### src/rtl/fetch_queue.sv
// fetch_queue: {pc, instr} FIFO between fetch and decode; first-word-fall-through head with no empty bypass (1-cycle latency).
// Backpressure: in_ready drops only when full (no path from out_ready); flush/rst discard all entries and same-cycle traffic.
module fetch_queue #(
  parameter int DEPTH   = 8,
  parameter int PC_W    = 12,
  parameter int INSTR_W = 32
) (
  input  logic                       clk,
  input  logic                       rst,
  input  logic                       flush,
  input  logic                       in_valid,
  input  logic [PC_W-1:0]            in_pc,
  input  logic [INSTR_W-1:0]         in_instr,
  output logic                       in_ready,
  output logic                       out_valid,
  output logic [PC_W-1:0]            out_pc,
  output logic [INSTR_W-1:0]         out_instr,
  input  logic                       out_ready,
  output logic [$clog2(DEPTH+1)-1:0] count
);

  localparam int PTR_W = $clog2(DEPTH);
  localparam int CNT_W = $clog2(DEPTH+1);

  typedef struct packed {
    logic [PC_W-1:0]    pc;
    logic [INSTR_W-1:0] instr;
  } entry_t;

  entry_t           r_mem [DEPTH];
  logic [PTR_W-1:0] r_wr_ptr;
  logic [PTR_W-1:0] r_rd_ptr;
  logic [CNT_W-1:0] r_count;

  logic   w_full;
  logic   w_empty;
  logic   w_push;
  logic   w_pop;
  logic   w_clear;
  entry_t w_head;

  assign w_full  = (r_count == CNT_W'(DEPTH));
  assign w_empty = (r_count == '0);
  assign w_clear = rst || flush;
  assign w_push  = in_valid && !w_full;
  assign w_pop   = out_ready && !w_empty;

  assign in_ready  = !w_full;
  assign out_valid = !w_empty;
  assign count     = r_count;

  // Head is masked to zero when empty so decode never sees stale array data.
  assign w_head    = r_mem[r_rd_ptr];
  assign out_pc    = w_empty ? '0 : w_head.pc;
  assign out_instr = w_empty ? '0 : w_head.instr;

  always_ff @(posedge clk) begin
    if (w_push && !w_clear) begin
      r_mem[r_wr_ptr] <= '{pc: in_pc, instr: in_instr};
    end
  end

  always_ff @(posedge clk) begin
    if (w_clear) begin
      r_wr_ptr <= '0;
      r_rd_ptr <= '0;
      r_count  <= '0;
    end else begin
      if (w_push) begin
        r_wr_ptr <= r_wr_ptr + PTR_W'(1);
      end
      if (w_pop) begin
        r_rd_ptr <= r_rd_ptr + PTR_W'(1);
      end
      if (w_push && !w_pop) begin
        r_count <= r_count + CNT_W'(1);
      end else if (w_pop && !w_push) begin
        r_count <= r_count - CNT_W'(1);
      end
    end
  end

endmodule

### config.mk
export PLATFORM = asap7
export DESIGN_NAME = fetch_queue
export DESIGN_NICKNAME = d
export VERILOG_FILES = /design/src/rtl/fetch_queue.sv
export SDC_FILE = /design/constraint.sdc
export NUM_CORES = 1
export LEC_CHECK = 0
export BUFFER_PORTS_ARGS = -buffer_cell BUFx2_ASAP7_75t_R
export CELL_PAD_IN_SITES_DETAIL_PLACEMENT = 0
export CELL_PAD_IN_SITES_GLOBAL_PLACEMENT = 1
export CORE_MARGIN = 1
export CORE_UTILIZATION = 53
export CORNER = TC
export CTS_CLUSTER_SIZE = 25
export DETAILED_ROUTE_END_ITERATION = 10
export PLACE_DENSITY = 0.95
export SLEW_MARGIN = 0
export SYNTH_ARGS = -nofsm -noshare
export SYNTH_HDL_FRONTEND = slang
export SYNTH_SLANG_ARGS = --single-unit
### constraint.sdc
# times in ps, capacitances in fF
create_clock -name clk -period 710 [get_ports clk]
set_input_delay 213 -clock clk [delete_from_list [all_inputs] [get_ports clk]]
set_output_delay 213 -clock clk [all_outputs]
set_load 1 [all_outputs]
==> results of run 1 <==
==> cell usage after synthesis <==
cell type and n:
DFFHQNx1_ASAP7_75t_R 365, NOR2x1_ASAP7_75t_R 310, AO21x1_ASAP7_75t_R 306, INVx1_ASAP7_75t_R 188, OA211x2_ASAP7_75t_R 181, NAND2x1_ASAP7_75t_R 178, BUFx2_ASAP7_75t_R 94, OR3x1_ASAP7_75t_R 89
AND3x1_ASAP7_75t_R 49, AO21x2_ASAP7_75t_R 47, OA21x2_ASAP7_75t_R 46, BUFx6f_ASAP7_75t_R 33, BUFx3_ASAP7_75t_R 18, AND2x2_ASAP7_75t_R 10, BUFx4f_ASAP7_75t_R 9, XNOR2x2_ASAP7_75t_R 6
BUFx12f_ASAP7_75t_R 4, AND4x1_ASAP7_75t_R 3, OAI21x1_ASAP7_75t_R 3, OR2x2_ASAP7_75t_R 2, XOR2x2_ASAP7_75t_R 2, AO32x1_ASAP7_75t_R 1, FAx1_ASAP7_75t_R 1, NAND3x2_ASAP7_75t_R 1
NOR2x2_ASAP7_75t_R 1, OR5x1_ASAP7_75t_R 1
==> per-layer routing <==
metal | GRT usage (%) | part of all wire, % | routed length (um) | vias up
M1 | - | - | - | 6402
M2 | 24.1 | 40 | 1830 | 8694
M3 | 20.4 | 48 | 2230 | 851
M4 | 1.84 | 10 | 465 | 97
M5 | 1.78 | 2.3 | 107 | 0
M6 | 0 | 0 | 0 | 0
M7 | 0 | 0 | 0 | -
==> area by class of cell <==
type	instances	area, sq um
inverter	188	8.25
tap	158	4.61
multi-input combinational	1237	116
clock inverter	4	0.758
sequential	365	106
fill	2341	203
timing repair buffer	125	10.4
clock buffer	33	9.07
==> state kept, by name, indices dropped and copies added, names as in the netlist, named ones only <==
name	count
count	4
r_mem	352
r_rd_ptr	3
r_wr_ptr	3
==> worst max-delay path, stage by stage, from the launching register on <==
cell                  delay [ps]
DFFHQNx3_ASAP7_75t_R         131
BUFx10_ASAP7_75t_R            64
OA211x2_ASAP7_75t_R           58
OR3x1_ASAP7_75t_R             30
AND3x1_ASAP7_75t_R            18
BUFx2_ASAP7_75t_R             21
==> path summary, 6_finish.rpt <==
check / end / slack, ps / cells past startpoint
hold / removal: flip-flop / 71 / 2
setup reg to reg: count[2] / 285 / 8
hold reg to reg: flip-flop / 71 / 2
setup / recovery: out_instr[21] / 31 / 5
==> through the flow <==
stage | instance area [sq um] | util, %
finish | 256 | 55.7
global route | 256 | 55.7
CTS | 256 | 55.7
detailed placement | 246 | 53.6
global placement | 246 | 53.6
floorplan | 246 | -
==> cell families after synthesis <==
kind of cell	count (synthesis)
AND/OR/NAND/NOR	644
AO/OA/AOI/OAI	584
flip-flops	365
buffers and inverters	346
XOR/XNOR	8
adder cells (fa/ha/maj)	1
==> where the power goes <==
part / internal [mW] / switching [mW] / leakage, nW
clock network: 0.275 / 0.220 / 14.9
logic: 0.127 / 0.0860 / 148
registers: 0.690 / 0.0403 / 79.8
==> cells in the final DEF (no fill, tap or decap), types with 3 or more instances in the layout <==
| cell | count |
|---|---|
| AND2x2_ASAP7_75t_R | 10 |
| AND3x1_ASAP7_75t_R | 49 |
| AND4x1_ASAP7_75t_R | 3 |
| AO21x1_ASAP7_75t_R | 306 |
| AO21x2_ASAP7_75t_R | 47 |
| BUFx10_ASAP7_75t_R | 5 |
| BUFx16f_ASAP7_75t_R | 18 |
| BUFx2_ASAP7_75t_R | 102 |
| BUFx24_ASAP7_75t_R | 4 |
| BUFx3_ASAP7_75t_R | 14 |
| BUFx6f_ASAP7_75t_R | 11 |
| BUFx8_ASAP7_75t_R | 3 |
| DFFHQNx1_ASAP7_75t_R | 362 |
| INVx1_ASAP7_75t_R | 186 |
| NAND2x1_ASAP7_75t_R | 178 |
| NOR2x1_ASAP7_75t_R | 310 |
| OA211x2_ASAP7_75t_R | 181 |
| OA21x2_ASAP7_75t_R | 46 |
| OAI21x1_ASAP7_75t_R | 3 |
| OR3x1_ASAP7_75t_R | 89 |
| XNOR2x2_ASAP7_75t_R | 6 |
==> flow_summary.ini, run 1 <==
[timing]
grt_setup_unrepaired = false
timing.setup.tns_ps = 0
slew_viol_final = 0
whs_ps = 71.2
report.final.setup_viol = 0
fin_crit_sh_pct = 95.7
tightestPinTransition_ps = 251
finalWorstPathRequiredPeriod_ps = 679
clock.fmax_mhz = 1470
finalClockSkew_ps = 9.39
final.setup.worst_slack_ps = 30.7
timing.slew.headroom_pct = 21.6
report.final.hold_viol_count = 0

[setup_path]
worst-endpoint-arrival_ps = 466
reg_to_reg_start = count[1]
worst_setup_path_start_kind = flip-flop
timing.critical_path.fanout_max = 54
end_kind = primary output
cp.required_ps = 497
setup.worst_path.class = flip-flop to primary output

[synth]
synth_nets = 1998
combinational_family_with_the_most_area_after_synthesis = compound AO/OA/AOI/OAI gates
mean_syn_cell_area_sq_um = 0.126
netlist_area_sq_um = 246
top_cells_by_area_in_the_synthesized_netlist = DFFHQNx1_ASAP7_75t_R (43%), NOR2x1_ASAP7_75t_R (11%), AO21x1_ASAP7_75t_R (11%)
post_synth_cell_types = 26
synth-seq-cells = 365
compound_gate_fraction_of_synth_area_pct = 23.5
xor_xnor_share_of_the_synthesized_area_pct = 0.522
post_synth_inst_count = 1948
synth.yosys.seq_area_share_pct = 43.3
synth_fa_ha_area_share_pct = 0.0830
synth_largest_area_cell = DFFHQNx1_ASAP7_75t_R
synth_top_area_share_pct = 43.3
synthSimpleGateAreaFrac_pct = 23.0
ys_warn_count = 1

[clock_network]
post_cts_resize_count = 0
cts_hold_buffers = 0
cts.repair_timing.setup_buffer_count = 0
clkTransAtPathRegs_ps = 17
cts_inserted_buffers = 21
clockRootBuffer = BUFx8_ASAP7_75t_R
cts_max_path_buffers = 3
cts_tree = built
clock-sinks = 365
clk-insertion-delay-late_ps = 93
ctsHtreeMaxLevel = 1

[power_and_ir_drop]
pwr_density_nw_per_um2 = 5630
ir_drop_v = 0.00319
p_leak_nw = 243
finalPower_mw = 1.44

[drt]
vias = 16000
drt-wirelength-per-cell_um = 2.20
drt.antenna.violating_nets = 0
drt-vias-per-instance = 7.60
dr.first_iter.drc_count = 359
drt_pre_antenna_iters = 4
drc = 0
drt_total_wl_um = 4630

[hold_path]
hp-start = r_rd_ptr[1]
worst_hold_path_type = flip-flop to flip-flop

[floorplan]
initial_utilization_pct = 53.7
die-area_sq_um = 554
core-area_sq_um = 458
fp.dieW_um = 23.5
floorplan.rows = 79
top_level_ports = 99
vertical_extent_of_the_die_um = 23.5

[global_route]
grt_usage_pct = 9.91
grt_first_pass_wirelength_um = 7390
globalRouteOverflowTotal = 0
grt_max_degree = 89
number_of_global_route_vias_before_repair = 15000

[place]
dpl.hpwl_um = 2570
dp_worst_setup_slack_ps = 163
port_buffers = 98
numPlacedInstances = 2073
finalWeightedCongestion = 0.529

[final_layout]
final-instance-count-excl-fill = 2110
post_route_cells_drive_above_1_share_pct = 23.7
nets = 1988
area.growth.synth_to_final_pct = 3.89
num_antenna_cells = 0

[outcome]
outcome = complete, no violations

[job]
drv_cap = 0
No activity file was read; power rests on OpenSTA's default activity.
==> inputs of run 2 (changes only) <==
--- a/config.mk
+++ b/config.mk
@@ -15,2 +15,3 @@
 export DETAILED_ROUTE_END_ITERATION = 10
+export GPL_TIMING_DRIVEN = 1
 export PLACE_DENSITY = 0.95
--- a/constraint.sdc
+++ b/constraint.sdc
@@ -4,2 +4,2 @@
 set_output_delay 213 -clock clk [all_outputs]
-set_load 1 [all_outputs]
+set_load 2 [all_outputs]
==> run 2 against run 1 <==
  * The run now ends with max-slew violations unresolved
  * Via count fell by 0.76%
  * Die area did not move
  * First-iteration DRC count rose by 10%
  * Count of clock-buffer cells in the layout fell by 5
  * Total power fell by 4.1%
  * Global-route usage fell by 0.33 points
  * Clock power fell by 13%
  * Critical endpoint is now out_instr[4]
  * Largest cell class unchanged
==> flow_summary.ini, run 2 (synthesized netlist as in run 1, its figures left out) <==
[final_layout]
num_antenna_cells = 0
nets = 1982
fillerInstances = 2347
post_route_cells_drive_above_1_share_pct = 23.3
area.growth.synth_to_final_pct = 2.95
largest-register = r_mem
largest_register_ffs = 352
layout_commonest_cell = DFFHQNx1_ASAP7_75t_R
final_cell_mix = DFFHQNx1_ASAP7_75t_R (362), NOR2x1_ASAP7_75t_R (310), AO21x1_ASAP7_75t_R (306), INVx1_ASAP7_75t_R (186), OA211x2_ASAP7_75t_R (181)

[global_route]
globalRouteOverflowTotal = 0
number_of_global_route_vias_before_repair = 14800
grt_max_degree = 109
grt_usage_pct = 9.58
grt_first_pass_wirelength_um = 7160

[power_and_ir_drop]
pwr_density_nw_per_um2 = 5450
p_leak_nw = 238
finalPower_mw = 1.38
ir_drop_v = 0.00347

[setup_path]
cpLargestDelayFamily = flip-flops
cp.required_ps = 497
worst-endpoint-arrival_ps = 434
setup.worst_path.class = flip-flop to primary output
timing.critical_path.fanout_max = 108
path_buf_inv = 2
end_kind = primary output
worst_path_max_delay_cell = DFFHQNx3_ASAP7_75t_R
timing.critical_path.cells = BUFx10 > OA211x2 > OR3x1 > AND3x1 > BUFx2
worst_setup_path_start_kind = flip-flop
timing.critical_path.slowest_cell_delay_ps = 98
reg2reg_setup_slack_ps = 268

[floorplan]
fp.dieW_um = 23.5
top_level_ports = 99
initial_utilization_pct = 53.7
vertical_extent_of_the_die_um = 23.5
core-area_sq_um = 458
die-area_sq_um = 554
floorplan.rows = 79

[clock_network]
clock-sinks = 365
post_cts_resize_count = 0
cts_max_path_buffers = 3
clk-insertion-delay-late_ps = 92
cts_tree = built
clkTransAtPathRegs_ps = 16
ctsHtreeMaxLevel = 1
cts.repair_timing.setup_buffer_count = 0
cts_inserted_buffers = 21
clockRootBuffer = BUFx8_ASAP7_75t_R
cts_hold_buffers = 0

[timing]
fin_crit_sh_pct = 91.1
clock.fmax_mhz = 1550
report.final.setup_viol = 0
finalWorstPathRequiredPeriod_ps = 647
finalClockSkew_ps = 9.70
report.final.hold_viol_count = 0
slew_viol_final = 52
grt_setup_unrepaired = false
tightestPinTransition_ps = 444
timing.setup.tns_ps = 0
whs_ps = 71.0
timing.slew.headroom_pct = -38.9

[drt]
drt_total_wl_um = 4500
drc = 0
drt_pre_antenna_iters = 4
drt-wirelength-per-cell_um = 2.14
drt-vias-per-instance = 7.58
route.layer.m2.wl_um = 1830
detailroute.wirelength.m3_um = 2170
vias = 15900
m4_wirelength_um = 382
drt.antenna.violating_nets = 0
dr.first_iter.drc_count = 396

[hold_path]
worst_hold_path_type = flip-flop to flip-flop

[outcome]
violations = max-slew violations
outcome = complete, but fails checks

[job]
drv_cap = 0

[place]
finalWeightedCongestion = 0.528
port_buffers = 98
dpl.hpwl_um = 2460
-- run 2: changes by cell type in the layout (fill, tap and decap cells not counted), sizes merged --
cell,change
BUF,-11
INV,+1
-- run 2: metrics by stage --
step	setup WS (ps)	instance area [sq um]	utilization, %	instances
after floorplan	253	246	-	1948
after global placement	187	245	53.5	2067
after detailed placement	184	245	53.5	2067
after CTS	83.0	253	55.2	2100
after global routing	66.7	253	55.2	2100
final	62.8	253	55.2	2100
-- run 2: worst reg2reg max path, delay by kind of cell, from the launching register on --
family                     cells  stage delay (ps)
and+or+nand+nor                3              157
AOI/OAI and AO/OA              3              100
DFF                            1               72
buffers and inverters          1               47
xor gates and xnor gates       1               29
adders and majority gates      1               25
-- run 2: path summary, 6_finish.rpt --
path          startpoint           end  cells after the start
max            flip-flop  out_instr[4]                      5
min          r_rd_ptr[1]     flip-flop                      2
max reg2reg     count[1]      count[2]                      9
min reg2reg  r_rd_ptr[1]     flip-flop                      2
-- run 2: layout make-up --
class	instances	area (sq um)	area share [%]
clock buffer	28	7.42	2.93
clock inverter	5	0.744	0.294
inverter	188	8.25	3.26
multi-input combinational	1237	116	45.8
sequential	365	106	42.0
tap	158	4.61	1.82
timing repair buffer	119	9.74	3.85
-- run 2: metal layers --
metal | part of all wire [%] | vias up | global-route usage [%]
M1 | - | 6386 | -
M2 | 41 | 8708 | 23.2
M3 | 48 | 734 | 19.9
M4 | 8.5 | 92 | 1.53
M5 | 2.4 | 2 | 1.78
M6 | 0.022 | 0 | 0
M7 | 0 | - | 0
-- run 2: power breakdown --
| group | internal [mW] | switching [mW] |
|---|---|---|
| combinational | 0.126 | 0.0907 |
| clock | 0.223 | 0.210 |
| sequential | 0.690 | 0.0391 |
| total | 1.04 | 0.340 |
==> inputs of run 3 (changes only) <==
MAX_ROUTING_LAYER = M5   (was unset)
==> run 3 against run 2 <==
  * Critical path depth unchanged
  * Utilization increased by 0.19 points
  * Routed wire length grew 1.7%
  * Sequential cell count did not move
  * Count of clock-buffer cells in the layout grew 3
  * First-iteration DRC count down 8.3%
  * The run ends with negative setup slack unresolved
  * Fmax down 9.2%
  * Worst hold slack got worse by 1.5 ps
==> flow_summary.ini, run 3 (synthesized netlist as in run 1, its figures left out) <==
[outcome]
outcome = complete, but fails checks
violations = negative setup slack

[place]
place_area_sq_um = 246
numPlacedInstances = 2068
finalWeightedCongestion = 0.555
port_buffers = 98
dpl.hpwl_um = 2500

[floorplan]
fp.dieW_um = 23.5
vertical_extent_of_the_die_um = 23.5
floorplan.rows = 79
die-area_sq_um = 554
top_level_ports = 99
core-area_sq_um = 458
initial_utilization_pct = 53.7

[setup_path]
timing.critical_path.fanout_max = 112
cp.required_ps = 497
worst_setup_path_start_kind = flip-flop
end_kind = primary output
worst-endpoint-arrival_ps = 500
setup.worst_path.class = flip-flop to primary output

[power_and_ir_drop]
p_leak_nw = 241
ir_drop_v = 0.00277
p_sw_share_pct = 24.4
power.share.sequential_pct = 52.5
pwr_density_nw_per_um2 = 5480
power_report.internal_total_mw = 1.05
power.net_switching_mw = 0.339
share_clk_of_total_power_pct = 31.9
p_comb_share_pct = 15.6

[final_layout]
final_cell_mix = DFFHQNx1_ASAP7_75t_R (362), NOR2x1_ASAP7_75t_R (310), AO21x1_ASAP7_75t_R (306), INVx1_ASAP7_75t_R (186), OA211x2_ASAP7_75t_R (181)
area.growth.synth_to_final_pct = 3.31
final-instance-count-excl-fill = 2103
nets = 1983
largest_register_ffs = 352
post_route_cells_drive_above_1_share_pct = 23.4
num_antenna_cells = 0
largest-register = r_mem
layout_commonest_cell = DFFHQNx1_ASAP7_75t_R
final_design_area_no_fill_sq_um = 254
fillerInstances = 2322
final_util_pct = 55.4

[timing]
finalWorstPathRequiredPeriod_ps = 713
final.setup.worst_slack_ps = -2.95
slew_viol_final = 0
report.final.setup_viol = 3
finalClockSkew_ps = 7.63
tightestPinTransition_ps = 249
timing.slew.headroom_pct = 22.1
clock.fmax_mhz = 1400
report.final.hold_viol_count = 0
fin_crit_sh_pct = 100
grt_setup_unrepaired = false

[clock_network]
clk-insertion-delay-late_ps = 92
cts_max_path_buffers = 3
post_cts_resize_count = 0
clock-sinks = 365
clkTransAtPathRegs_ps = 16
ctsHtreeMaxLevel = 1
cts.repair_timing.setup_buffer_count = 0
clockRootBuffer = BUFx8_ASAP7_75t_R
cts_tree = built
cts_inserted_buffers = 21
cts_hold_buffers = 0

[drt]
drt_pre_antenna_iters = 4
m4_wirelength_um = 381
drt-vias-per-instance = 7.50
vias = 15800
route.layer.m2.wl_um = 1880
drc = 0
drt-wirelength-per-cell_um = 2.17
dr.first_iter.drc_count = 363
drt.antenna.violating_nets = 0
drt_total_wl_um = 4570
detailroute.wirelength.m3_um = 2210

[global_route]
globalRouteOverflowTotal = 0
number_of_global_route_vias_before_repair = 14700
grt_util_m2_pct = 23.6
global_route_track_usage_on_m3_pct = 20.2
grt_most_used_layer = M2
grt_first_pass_wirelength_um = 7220
grt_usage_pct = 12.6
grt_max_degree = 113
grt.m4_usage_pct = 1.40

[hold_path]
worst_hold_path_type = flip-flop to flip-flop

[job]
drv_cap = 0
-- run 3: metal layers --
| metal | up-vias | part of all wire (%) |
|---|---|---|
| M7 | - | 0 |
| M4 | 102 | 8.3 |
| M1 | 6390 | - |
| M2 | 8559 | 41 |
| M5 | 0 | 2.3 |
| M6 | 0 | 0 |
| M3 | 732 | 48 |
-- run 3: critical path: stages (launching register included) --
cell and delay [ps]:
DFFHQNx3_ASAP7_75t_R 121, BUFx24_ASAP7_75t_R 58, OA211x2_ASAP7_75t_R 77, OR3x1_ASAP7_75t_R 30
AND3x1_ASAP7_75t_R 18, BUFx2_ASAP7_75t_R 23
-- run 3: through the flow --
stage | worst slack [ps] | hold WS (ps) | power, mW | setup TNS, ps
after floorplan | 253 | 66.7 | 0.930 | 0
after global placement | 172 | 62.8 | 0.965 | 0
after detailed placement | 165 | 65.2 | 0.967 | 0
after CTS | 72.4 | 69.6 | 1.40 | 0
after global routing | 40.0 | 72.3 | 1.43 | 0
final | -2.95 | 69.5 | 1.39 | -7.56
-- run 3: path summary, 6_finish.rpt --
path / start / endpoint / slack (ps) / cells after the start
worst max-delay path: flip-flop / out_instr[15] / -3 / 5
worst min-delay path: r_rd_ptr[1] / flip-flop / 69 / 2
worst max register to register: count[2] / count[2] / 266 / 9
worst min register to register: r_rd_ptr[1] / flip-flop / 69 / 2
-- run 3: final cells by class --
type                       count  area [sq um]  area share [%]
clock inverter                 4         0.408           0.161
multi-input combinational   1237           116            45.6
timing repair buffer         120          10.5            4.12
sequential                   365           106            41.9
inverter                     188          8.25            3.25
tap                          158          4.61            1.81
clock buffer                  31          7.90            3.11
-- run 3: power by group through the flow --
stage | clock network [mW] | logic, mW | registers [mW]
6_report | 0.444 | 0.217 | 0.730
5_1_grt | 0.465 | 0.229 | 0.732
4_1_cts | 0.448 | 0.219 | 0.731
3_5_place_dp | 0 | 0.217 | 0.750
3_3_place_gp | 0 | 0.215 | 0.750
2_1_floorplan | 0 | 0.184 | 0.746
